[src/rtl/router_reg_pq.sv]
// Router packet register stage: header/payload/parity FSM with a small hold queue.
// Computes XOR or additive parity, checks the header length and counts bad packets.
module router_reg_pq #(
    parameter int DATA_W      = 8,
    parameter int ADDR_W      = 2,
    parameter int HOLD_DEPTH  = 2,
    parameter int PARITY_MODE = 0,
    parameter int CNT_W       = 8
) (
    input  logic              clk,
    input  logic              resetn,
    input  logic              pkt_valid,
    input  logic [DATA_W-1:0] data_in,
    input  logic              fifo_full,
    input  logic              pkt_abort,
    output logic              busy,
    output logic [DATA_W-1:0] dout,
    output logic              dout_wr,
    output logic [ADDR_W-1:0] dest,
    output logic              dest_valid,
    output logic              parity_done,
    output logic              err,
    output logic              len_err,
    output logic [CNT_W-1:0]  err_count
);

    localparam int LEN_W = DATA_W - ADDR_W;
    localparam int PTR_W = (HOLD_DEPTH > 1) ? $clog2(HOLD_DEPTH) : 1;
    localparam int CW    = $clog2(HOLD_DEPTH + 1);

    typedef enum logic {
        IDLE,
        PAYLOAD
    } state_t;

    state_t            state, state_nxt;
    logic [DATA_W-1:0] mem [HOLD_DEPTH];
    logic [PTR_W-1:0]  rd_ptr, wr_ptr;
    logic [CW-1:0]     count;
    logic [DATA_W-1:0] acc, acc_nxt;
    logic [LEN_W-1:0]  pay_cnt, len_q;
    logic              hdr_acc, pay_acc, par_acc;
    logic              push, pop;
    logic              err_nxt, len_nxt;

    function automatic logic [PTR_W-1:0] next_ptr(input logic [PTR_W-1:0] p);
        return (p == PTR_W'(HOLD_DEPTH - 1)) ? '0 : p + PTR_W'(1);
    endfunction

    // busy depends only on the registered occupancy, never on fifo_full
    assign busy    = (count == CW'(HOLD_DEPTH));
    assign dout_wr = (count != '0);
    assign dout    = dout_wr ? mem[rd_ptr] : '0;
    assign pop     = dout_wr && !fifo_full;
    assign push    = hdr_acc || pay_acc || par_acc;

    assign acc_nxt = (PARITY_MODE != 0) ? acc + data_in : acc ^ data_in;
    assign err_nxt = (data_in != acc);
    assign len_nxt = (pay_cnt != len_q);

    always_comb begin
        state_nxt = state;
        hdr_acc   = 1'b0;
        pay_acc   = 1'b0;
        par_acc   = 1'b0;
        if (pkt_abort) begin
            state_nxt = IDLE;
        end else if (!busy) begin
            unique case (state)
                IDLE: begin
                    if (pkt_valid) begin
                        hdr_acc   = 1'b1;
                        state_nxt = PAYLOAD;
                    end
                end
                PAYLOAD: begin
                    if (pkt_valid) begin
                        pay_acc = 1'b1;
                    end else begin
                        par_acc   = 1'b1;
                        state_nxt = IDLE;
                    end
                end
                default: state_nxt = IDLE;
            endcase
        end
    end

    always_ff @(posedge clk) begin
        if (push) mem[wr_ptr] <= data_in;
    end

    always_ff @(posedge clk) begin
        if (!resetn) begin
            state       <= IDLE;
            rd_ptr      <= '0;
            wr_ptr      <= '0;
            count       <= '0;
            acc         <= '0;
            pay_cnt     <= '0;
            len_q       <= '0;
            dest        <= '0;
            dest_valid  <= 1'b0;
            parity_done <= 1'b0;
            err         <= 1'b0;
            len_err     <= 1'b0;
            err_count   <= '0;
        end else begin
            state      <= state_nxt;
            dest_valid <= hdr_acc;
            if (pkt_abort) begin
                rd_ptr      <= '0;
                wr_ptr      <= '0;
                count       <= '0;
                acc         <= '0;
                pay_cnt     <= '0;
                parity_done <= 1'b0;
                err         <= 1'b0;
                len_err     <= 1'b0;
            end else begin
                if (push) wr_ptr <= next_ptr(wr_ptr);
                if (pop) rd_ptr <= next_ptr(rd_ptr);
                if (push && !pop) count <= count + CW'(1);
                else if (!push && pop) count <= count - CW'(1);
                if (hdr_acc) begin
                    dest        <= data_in[ADDR_W-1:0];
                    len_q       <= data_in[DATA_W-1:ADDR_W];
                    acc         <= data_in;
                    pay_cnt     <= '0;
                    parity_done <= 1'b0;
                    err         <= 1'b0;
                    len_err     <= 1'b0;
                end
                if (pay_acc) begin
                    acc <= acc_nxt;
                    if (pay_cnt != '1) pay_cnt <= pay_cnt + LEN_W'(1);
                end
                if (par_acc) begin
                    parity_done <= 1'b1;
                    err         <= err_nxt;
                    len_err     <= len_nxt;
                    if ((err_nxt || len_nxt) && (err_count != '1))
                        err_count <= err_count + CNT_W'(1);
                end
            end
        end
    end

endmodule

[config.mk]
export PLATFORM = ihp-sg13g2
export DESIGN_NAME = router_reg_pq
export DESIGN_NICKNAME = d
export VERILOG_FILES = /design/src/rtl/router_reg_pq.sv
export SDC_FILE = /design/constraint.sdc
export NUM_CORES = 1
export LEC_CHECK = 0
export CORE_UTILIZATION = 59
export DETAILED_ROUTE_END_ITERATION = 10
export DONT_BUFFER_PORTS = 1
export GPL_TIMING_DRIVEN = 0
export PLACE_DENSITY = 0.79
export SLEW_MARGIN = 20
export SYNTH_ARGS = -nofsm -noshare
export SYNTH_HDL_FRONTEND = slang
export SYNTH_SLANG_ARGS = --single-unit
[constraint.sdc]
create_clock -name clk -period 3.3 [get_ports clk]
set_input_delay 0.495 -clock clk [delete_from_list [all_inputs] [get_ports clk]]
set_output_delay 0.495 -clock clk [all_outputs]
set_load 0.02 [all_outputs]
Yosys cells after proc, flatten, opt, wreduce, memory -nomap -nowiden --
Memories as Yosys holds them, arrays and structs flattened. A register that Yosys moved wholly into a read port is not among the register bits. Cells that the tools add are included.
Storage, ports and cells: register bits 39, memory bits (writable) 16, input bits 13, output and inout port bits 24, logic and storage cells 74, memories 1
Operators by class: add/sub/neg operators 6, equality and inequality tests 5, multiplexer cells 29, bitwise gates (word level) 3, reduce and logical (&&, ||, !) cells 17
Memories:
- mem | depth 2, width 8, rd ports 1, clocked after memory_dff 1, wr ports 1, RTL line 37 | logic [DATA_W-1:0] mem [HOLD_DEPTH];
Operators by type and width (number):
- two-way mux 8 bit | 3
- two-way mux 1 bit | 21
- two-way mux 6 bit | 3
- adder 8 x 1 -> 8 bit (second input constant) | 1
- inequality test 8 bit | 1
- inequality test 8 bit (second input constant) | 1
- nonzero test 2 bit | 4
- XOR 8 bit | 1
- adder 6 x 1 -> 6 bit (second input constant) | 1
- inequality test 6 bit | 1
- inequality test 6 bit (second input constant) | 1
- logical AND 1 bit | 4
- two-way mux 2 bit | 2
- zero test 1 bit | 3
- logical OR 1 bit | 3
- AND reduction 3 bit | 1
- adder 1 bit (second input constant) | 2
- adder 2 x 1 -> 2 bit (second input constant) | 1
- == test 2 bit (second input constant) | 1
- NOT 1 bit | 2
- AND reduction 2 bit | 1
- OR reduction 2 bit | 1
- subtractor 2 x 1 -> 2 bit (second input constant) | 1

Longest topological paths before layout --
Gate-level depths: netlist (run 1).
word-level depth 10, mapped depth 7

Least setup slack after synthesis (run 1) --
OpenSTA, ideal clock, no wires.
path type input to register, start point in data_in[7], end point reg err_count[3], library setup time 0.118 ns, arrival time 1.268 ns, required time 3.182 ns, slack 1.914 ns, cell stages on the path 6, buffers on the path 1, path through xor2_1 -> nor4_1 -> and4_1 -> buf_2 -> nor4_1 -> mux2_1
On the way: longest elaborated chain between the ends 4
Ends and longest elaborated chain:
- start: declaration | RTL line 13 | input logic [DATA_W-1:0] data_in,
- inequality test 8 bit | RTL line 58 | assign err_nxt = (data_in != acc);
- logical OR 1 bit | RTL line 142 | if ((err_nxt || len_nxt) && (err_count != '1))
- logical AND 1 bit | RTL line 142
- AND reduction 3 bit (no line)
- end signal: assignment | RTL line 143 | err_count <= err_count + CNT_W'(1);
- end: declaration | RTL line 24 | output logic [CNT_W-1:0] err_count
No other way between the ends. A chain may end at the register's enable or synchronous reset.

==> flow_summary_export.csv, run 1 <==
group,metric,value,unit
drt,ant_nets,0,
logic_synthesis,synthCells,299,
global_route,grt_antenna_before_repair,0,
flow_run,cap_viol_max_count,0,
placed_design,dp_slack,1.54,ns
placed_design,place.gp.congestion,0.471,
timing,setup_viol,0,
worst_hold_path,whs_path_depth,1,
pwr,p_leak,191,nW
global_route,grt_max_degree,9,
logic_synthesis,synthFlopType,"dfrbpq_1",
floorplan,io_pins,37,
pwr,fin_total_pwr,0.00133,W
logic_synthesis,synth.area.top_cells,"dfrbpq_1 (52%), mux2_1 (9.7%), a21oi_1 (5.7%)",
timing,drv_fanout,0,
global_route,grt_pass1_wl,14400,um
setup_path,rr_startpoint,"state",
timing,timing.final.ws_setup,1.71,ns
pwr,switching_share,0.153,
final_layout,nNetsFinal,391,
final_layout,fin_util,0.691,
pwr,irDropWorstVdd,0.00213,V
placed_design,dp.cells,367,
drt,firstDrtPassIters,4,
cts,postCtsHoldBufs,0,
floorplan,dieHeight,129,um
floorplan,n_tap_cell,0,
logic_synthesis,seq_area_frac_synth,0.524,
timing,final-hold-violation-count,0,
drt,drcViolationCount,0,
timing,rsz0062_at_grt,"no",
worst_hold_path,hp-start,"mem[1][6]",
timing,max_slew_margin,0.862,
logic_synthesis,ys.warnings.count,1,
pwr,p_seq_frac,0.751,
setup_path,timing.rr.end,"err_count[6]",
cts,cts_root_buf,"buf_4",
pwr,internal_power,0.00113,W
cts,cts_max_level,3,
cts,cts_buffer_depth,2,
final_layout,drive_gt1_frac,0.0479,
placed_design,portBuffers,0,
cts,cts_tree,"built",
setup_path,reg2reg_slack,1.78,ns
floorplan,start_util,0.617,
pwr,power.density,227,nW/um^2
timing,period_share,0.481,
cts,cts_inserted_buffers,9,
final_layout,layoutNonFillerInstCount,376,
logic_synthesis,yosysUniqueCellTypes,29,
final_layout,syn2layout_area_growth,11.9,%
drt,vias,2222,
logic_synthesis,synth_top_area_cell,"dfrbpq_1",
drt,finalWirelength,8920,um
timing,drv_slew,0,
logic_synthesis,post-synth-top-count-cell,"dfrbpq_1",
setup_path,crit_fanout,8,
timing,setup_tns,0,ns
timing,fmax,0.630,GHz
timing,tightest_slew,0.345,ns
drt,avgRoutedWirePerCell,23.7,um
setup_path,worstPathArrival,1.09,ns
logic_synthesis,ys_seq_elements,56,
cts,insertion_delay,0.24,ns
floorplan,fp.dieArea,16700,sq um
global_route,overflow,0,
setup_path,reg2regPathDepth,8,
pwr,power_frac_clock,0.178,
cts,cts_setup_buffers,0,
setup_path,critPathLaunchType,"flip-flop",
setup_path,crit_type,"flip-flop to output pin",
floorplan,coreArea,8490,sq um
drt,via_per_inst,5.91,
cts,clk_pin_slew,0.05,ns
timing,fin_crit,1.59,ns
drt,drt_first_iter_violations,161,
logic_synthesis,synthTopCellsByCount,"dfrbpq_1 (56), nand2_1 (38), a21oi_1 (33), mux2_1 (28), nor2_1 (26)",
floorplan,fp-row-count,24,
worst_hold_path,min_to,"mem[1][6]",
logic_synthesis,postSynthAreaPerCell,17.5,sq um
pwr,p_sw,0.000204,W
setup_path,cp-end-kind,"output pin",
setup_path,worstPathRequired,2.80,ns
global_route,grt_pass1_vias,2317,
outcome,status,"completed",
global_route,grt.total_usage,0.0798,
cts,cts_resized,0,
placed_design,dp_hpwl,7100,um
timing,skew,0.00622,ns
cts,cts.sinks,56,
floorplan,die_w,129,um
logic_synthesis,synth_top_area_share,0.524,
logic_synthesis,syn-cell-area,5240,sq um
final_layout,antenna_cells,0,
pwr,comb_power_share,0.071,
worst_hold_path,hp-class,"flip-flop to flip-flop",
## metal layers
metal	global-route usage	vias to the layer above	routed length, um
Metal1	-	1175	-
Metal3	0.127	47	3960
Metal4	0	0	208
Metal5	0	-	0
Metal2	0.201	1000	4750
## power by group through the flow
stage               registers [W]  logic [W]  clock network [W]
floorplan                 0.00101  0.0000757                  0
global placement          0.00101  0.0000870                  0
detailed placement        0.00101  0.0000928                  0
CTS                       0.00100  0.0000938           0.000244
global route              0.00100   0.000106           0.000268
finish                    0.00100  0.0000945           0.000237
## layout make-up
type | count | area, sq um
inverter | 10 | 65.3
clock buffer | 9 | 131
timing repair buffer | 13 | 94.3
sequential | 56 | 2740
multi-input combinational | 219 | 2310
buffer | 13 | 116
tie | 56 | 406
fill | 394 | 2630
## worst max path at each step
stage	end	cells after the start
2_1_floorplan	err_count[3]	6
3_3_place_gp	err_count[3]	6
3_5_place_dp	err_count[2]	7
4_1_cts	dout[6]	4
5_1_grt	dout[6]	4
6_report	dout[6]	4
## critical path, cell delays in order, from the launching register on
cell	delay (ns)
dfrbpq_1	0.25
buf_1	0.13
buf_1	0.18
nand2_1	0.09
a21oi_1	0.20
## kinds of logic after synthesis
family | Yosys count | share of synthesized area
multiplexers | 28 | 0.0970
AND/OR/NAND/NOR | 118 | 0.196
AO/OA/AOI/OAI | 56 | 0.100
buffers and inverters | 23 | 0.0346
other | 1 | 0.00139
XOR/XNOR | 17 | 0.0471
flip-flops | 56 | 0.524
## sequential cells by signal, indices dropped and copies added (netlist names), named ones only
register and count:
len_err 1, err_count 8, err 1, state 1, acc 8, wr_ptr 1, mem 16, dest 2
rd_ptr 1, parity_done 1, pay_cnt 6, len_q 6, count 2, dest_valid 1
## through the flow
step           instance area, sq um  hold WS, ns
2_1_floorplan                  5640        0.288
3_3_place_gp                   5640        0.297
3_5_place_dp                   5730        0.304
4_1_cts                        5860        0.321
5_1_grt                        5860        0.314
6_report                       5860        0.322
## layout by cell type (no fill, tap or decap), drive strengths merged
cell type,instances
nor2b,4
a22oi,10
nand3,7
nand2b,10
o21ai,13
nand4,2
nand2,39
tiehi,56
or4,1
and4,3
buf,35
dfrbpq,56
xnor2,3
mux2,28
or3,3
xor2,14
nor3,8
and2,7
nor2,26
nor4,6
a21oi,33
inv,10
and3,2
No activity file was read; power rests on OpenSTA's default activity.
==> run 2, diff against run 1 <==
Settings changed: ABC_AREA from default to 1.
Clock period 3.3 ns to 1.62 ns, I/O delays scaled along.
==> run 2 against run 1 <==
Sequential share of layout area grew 1.4 points. Non-clock buffer count shrank 5. Clock skew shrank 0.0030 ns.
==> flow_summary_export.csv, run 2 <==
group,metric,value,unit
drt,via_per_inst,5.39,
final_layout,largest_reg_flops,16,
cts,cts_setup_buffers,0,
global_route,grt_pass1_wl,13600,um
floorplan,coreArea,8360,sq um
logic_synthesis,seq_area_frac_synth,0.541,
setup_path,cp-end-kind,"output pin",
logic_synthesis,synth.area.top_cells,"dfrbpq_1 (54%), a21oi_1 (9.3%), nand2_1 (8.6%)",
floorplan,n_tap_cell,0,
logic_synthesis,syn-cell-area,5070,sq um
floorplan,start_util,0.606,
floorplan,io_pins,37,
cts,clk_pin_slew,0.05,ns
final_layout,drive_gt1_frac,0.0775,
floorplan,fp.dieArea,16300,sq um
logic_synthesis,synth_top_area_share,0.541,
final_layout,syn2layout_area_growth,12.3,%
drt,drt_first_iter_violations,112,
timing,rsz0062_at_grt,"no",
logic_synthesis,ys.warnings.count,1,
timing,period_share,0.868,
global_route,grt_max_degree,10,
logic_synthesis,synthCells,324,
final_layout,final_common_cell,"nand2_1",
setup_path,critPathLaunchType,"flip-flop",
global_route,grt.total_usage,0.0756,
logic_synthesis,postSynthAreaPerCell,15.6,sq um
final_layout,final_cell_mix,"nand2_1 (60), dfrbpq_1 (56), tiehi (56)",
floorplan,dieHeight,128,um
timing,drv_slew,0,
setup_path,path_cells,"buf_1, buf_1, buf_1, o21ai_1, a21oi_1",
cts,cts.sinks,56,
timing,final-hold-violation-count,0,
setup_path,crit_type,"flip-flop to output pin",
logic_synthesis,synthSimpleGateAreaFrac,0.188,
drt,drcViolationCount,0,
logic_synthesis,synth_xor_area_frac,0.0601,
flow_run,cap_viol_max_count,0,
global_route,grt_pass1_vias,2166,
final_layout,antenna_cells,0,
cts,postCtsHoldBufs,0,
timing,setup_viol,0,
setup_path,worstPathArrival,1.16,ns
cts,cts_tree,"built",
floorplan,die_w,128,um
drt,avgRoutedWirePerCell,21.3,um
logic_synthesis,synth-compound-area-share,0.155,
placed_design,portBuffers,0,
placed_design,place.gp.congestion,0.461,
timing,tightest_slew,0.269,ns
cts,cts_buffer_depth,2,
timing,fin_crit,1.41,ns
cts,insertion_delay,0.23,ns
setup_path,worstPathRequired,1.38,ns
global_route,overflow,0,
cts,cts_inserted_buffers,9,
final_layout,nNetsFinal,415,
logic_synthesis,synth_top_area_cell,"dfrbpq_1",
final_layout,regMostFlops,"mem",
logic_synthesis,synthTopCellsByCount,"nand2_1 (60), dfrbpq_1 (56), a21oi_1 (52), o21ai_1 (33)",
drt,vias,2155,
timing,max_slew_margin,0.893,
pwr,power.density,479,nW/um^2
timing,drv_fanout,0,
logic_synthesis,post-synth-top-count-cell,"nand2_1",
outcome,status,"completed",
worst_hold_path,hp-class,"input port to flip-flop",
logic_synthesis,synthFlopType,"dfrbpq_1",
pwr,p_leak,187,nW
timing,skew,0.00322,ns
cts,cts_max_level,3,
floorplan,fp-row-count,24,
logic_synthesis,synth_comb_area_leader,"simple AND/OR/NAND/NOR gates",
drt,firstDrtPassIters,4,
drt,ant_nets,0,
final_layout,top_regs,"mem (16), acc (8), err_count (8)",
timing,setup_tns,0,ns
logic_synthesis,ys_seq_elements,56,
setup_path,max_stage_delay,0.21,ns
setup_path,crit_fanout,8,
placed_design,dp_hpwl,6770,um
drt,finalWirelength,8510,um
global_route,grt_antenna_before_repair,0,
setup_path,path_common_cell,"buf_1",
pwr,irDropWorstVdd,0.00430,V
timing,fmax,0.711,GHz
cts,cts_root_buf,"buf_4",
logic_synthesis,yosysUniqueCellTypes,24,
cts,cts_resized,0,
logic_synthesis,muxShareOfSynthArea,0.00358,
pwr,fin_total_pwr,0.00273,W
setup_path,cp_slowest_cell,"a21oi_1",
-- run 2: cell count changes after synthesis, moves of 6 or more --
cell	previous run	this run
a21oi_1	33	52
a22oi_1	10	0
inv_1	8	26
mux2_1	28	1
nand2_1	38	60
nand2_2	1	8
nand2b_1	9	3
nor3_1	8	2
o21ai_1	13	33
xnor2_1	3	16
xor2_1	14	5
-- run 2: cell families after synthesis --
| logic type | Yosys count |
|---|---|
| mux | 1 |
| other cells | 1 |
| buf+inv | 40 |
| compound gates | 86 |
| flops | 56 |
| simple gates | 119 |
| xor+xnor | 21 |
-- run 2: power by group --
part,internal [W],switching [W]
Clock,0.000205,0.000273
Combinational,0.0000681,0.000132
Sequential,0.00202,0.0000350
-- run 2: area by class of cell --
class / instances / area [sq um]
flip-flops and latches: 56 / 2740
fillers: 418 / 2670
multi-input cells: 227 / 2060
tie cells: 56 / 406
inverters: 31 / 178
clock buffers: 9 / 131
repair buffers: 12 / 94.3
plain buffers: 9 / 81.6
-- run 2: worst max-delay path: cells and delay by family, from the launching register on --
kind            cells  cell delay (ns)
compound gates      2             0.31
flops               1             0.17
buf+inv             3             0.45
-- run 2: worst paths after layout --
path / start / endpoint / slack, ns / depth (start not counted)
min: resetn / err_count[1] / 0.10 / 2
max: flip-flop / dout[5] / 0.21 / 5
max reg2reg: count[0] / parity_done / 0.24 / 11
min reg2reg: mem[0][2] / mem[0][2] / 0.30 / 2
-- run 2: stage by stage --
| step | setup WS (ns) | cell area [sq um] | util | hold slack [ns] | cells |
|---|---|---|---|---|---|
| floorplan | 0.527 | 5470 | - | 0.263 | 379 |
| global placement | 0.329 | 5470 | 0.654 | 0.274 | 379 |
| detailed placement | 0.100 | 5540 | 0.663 | 0.285 | 389 |
| CTS | 0.0879 | 5670 | 0.678 | 0.0956 | 398 |
| global route | 0.0757 | 5690 | 0.681 | 0.0756 | 400 |
| finish | 0.214 | 5690 | 0.681 | 0.103 | 400 |
-- run 2: layer usage --
layer / up-vias / part of all wire / track usage / wire length (um)
Metal1: 1195 / - / - / -
Metal2: 918 / 0.58 / 0.208 / 4930
Metal3: 42 / 0.39 / 0.107 / 3340
Metal4: 0 / 0.027 / 0 / 232
Metal5: - / 0 / 0 / 0
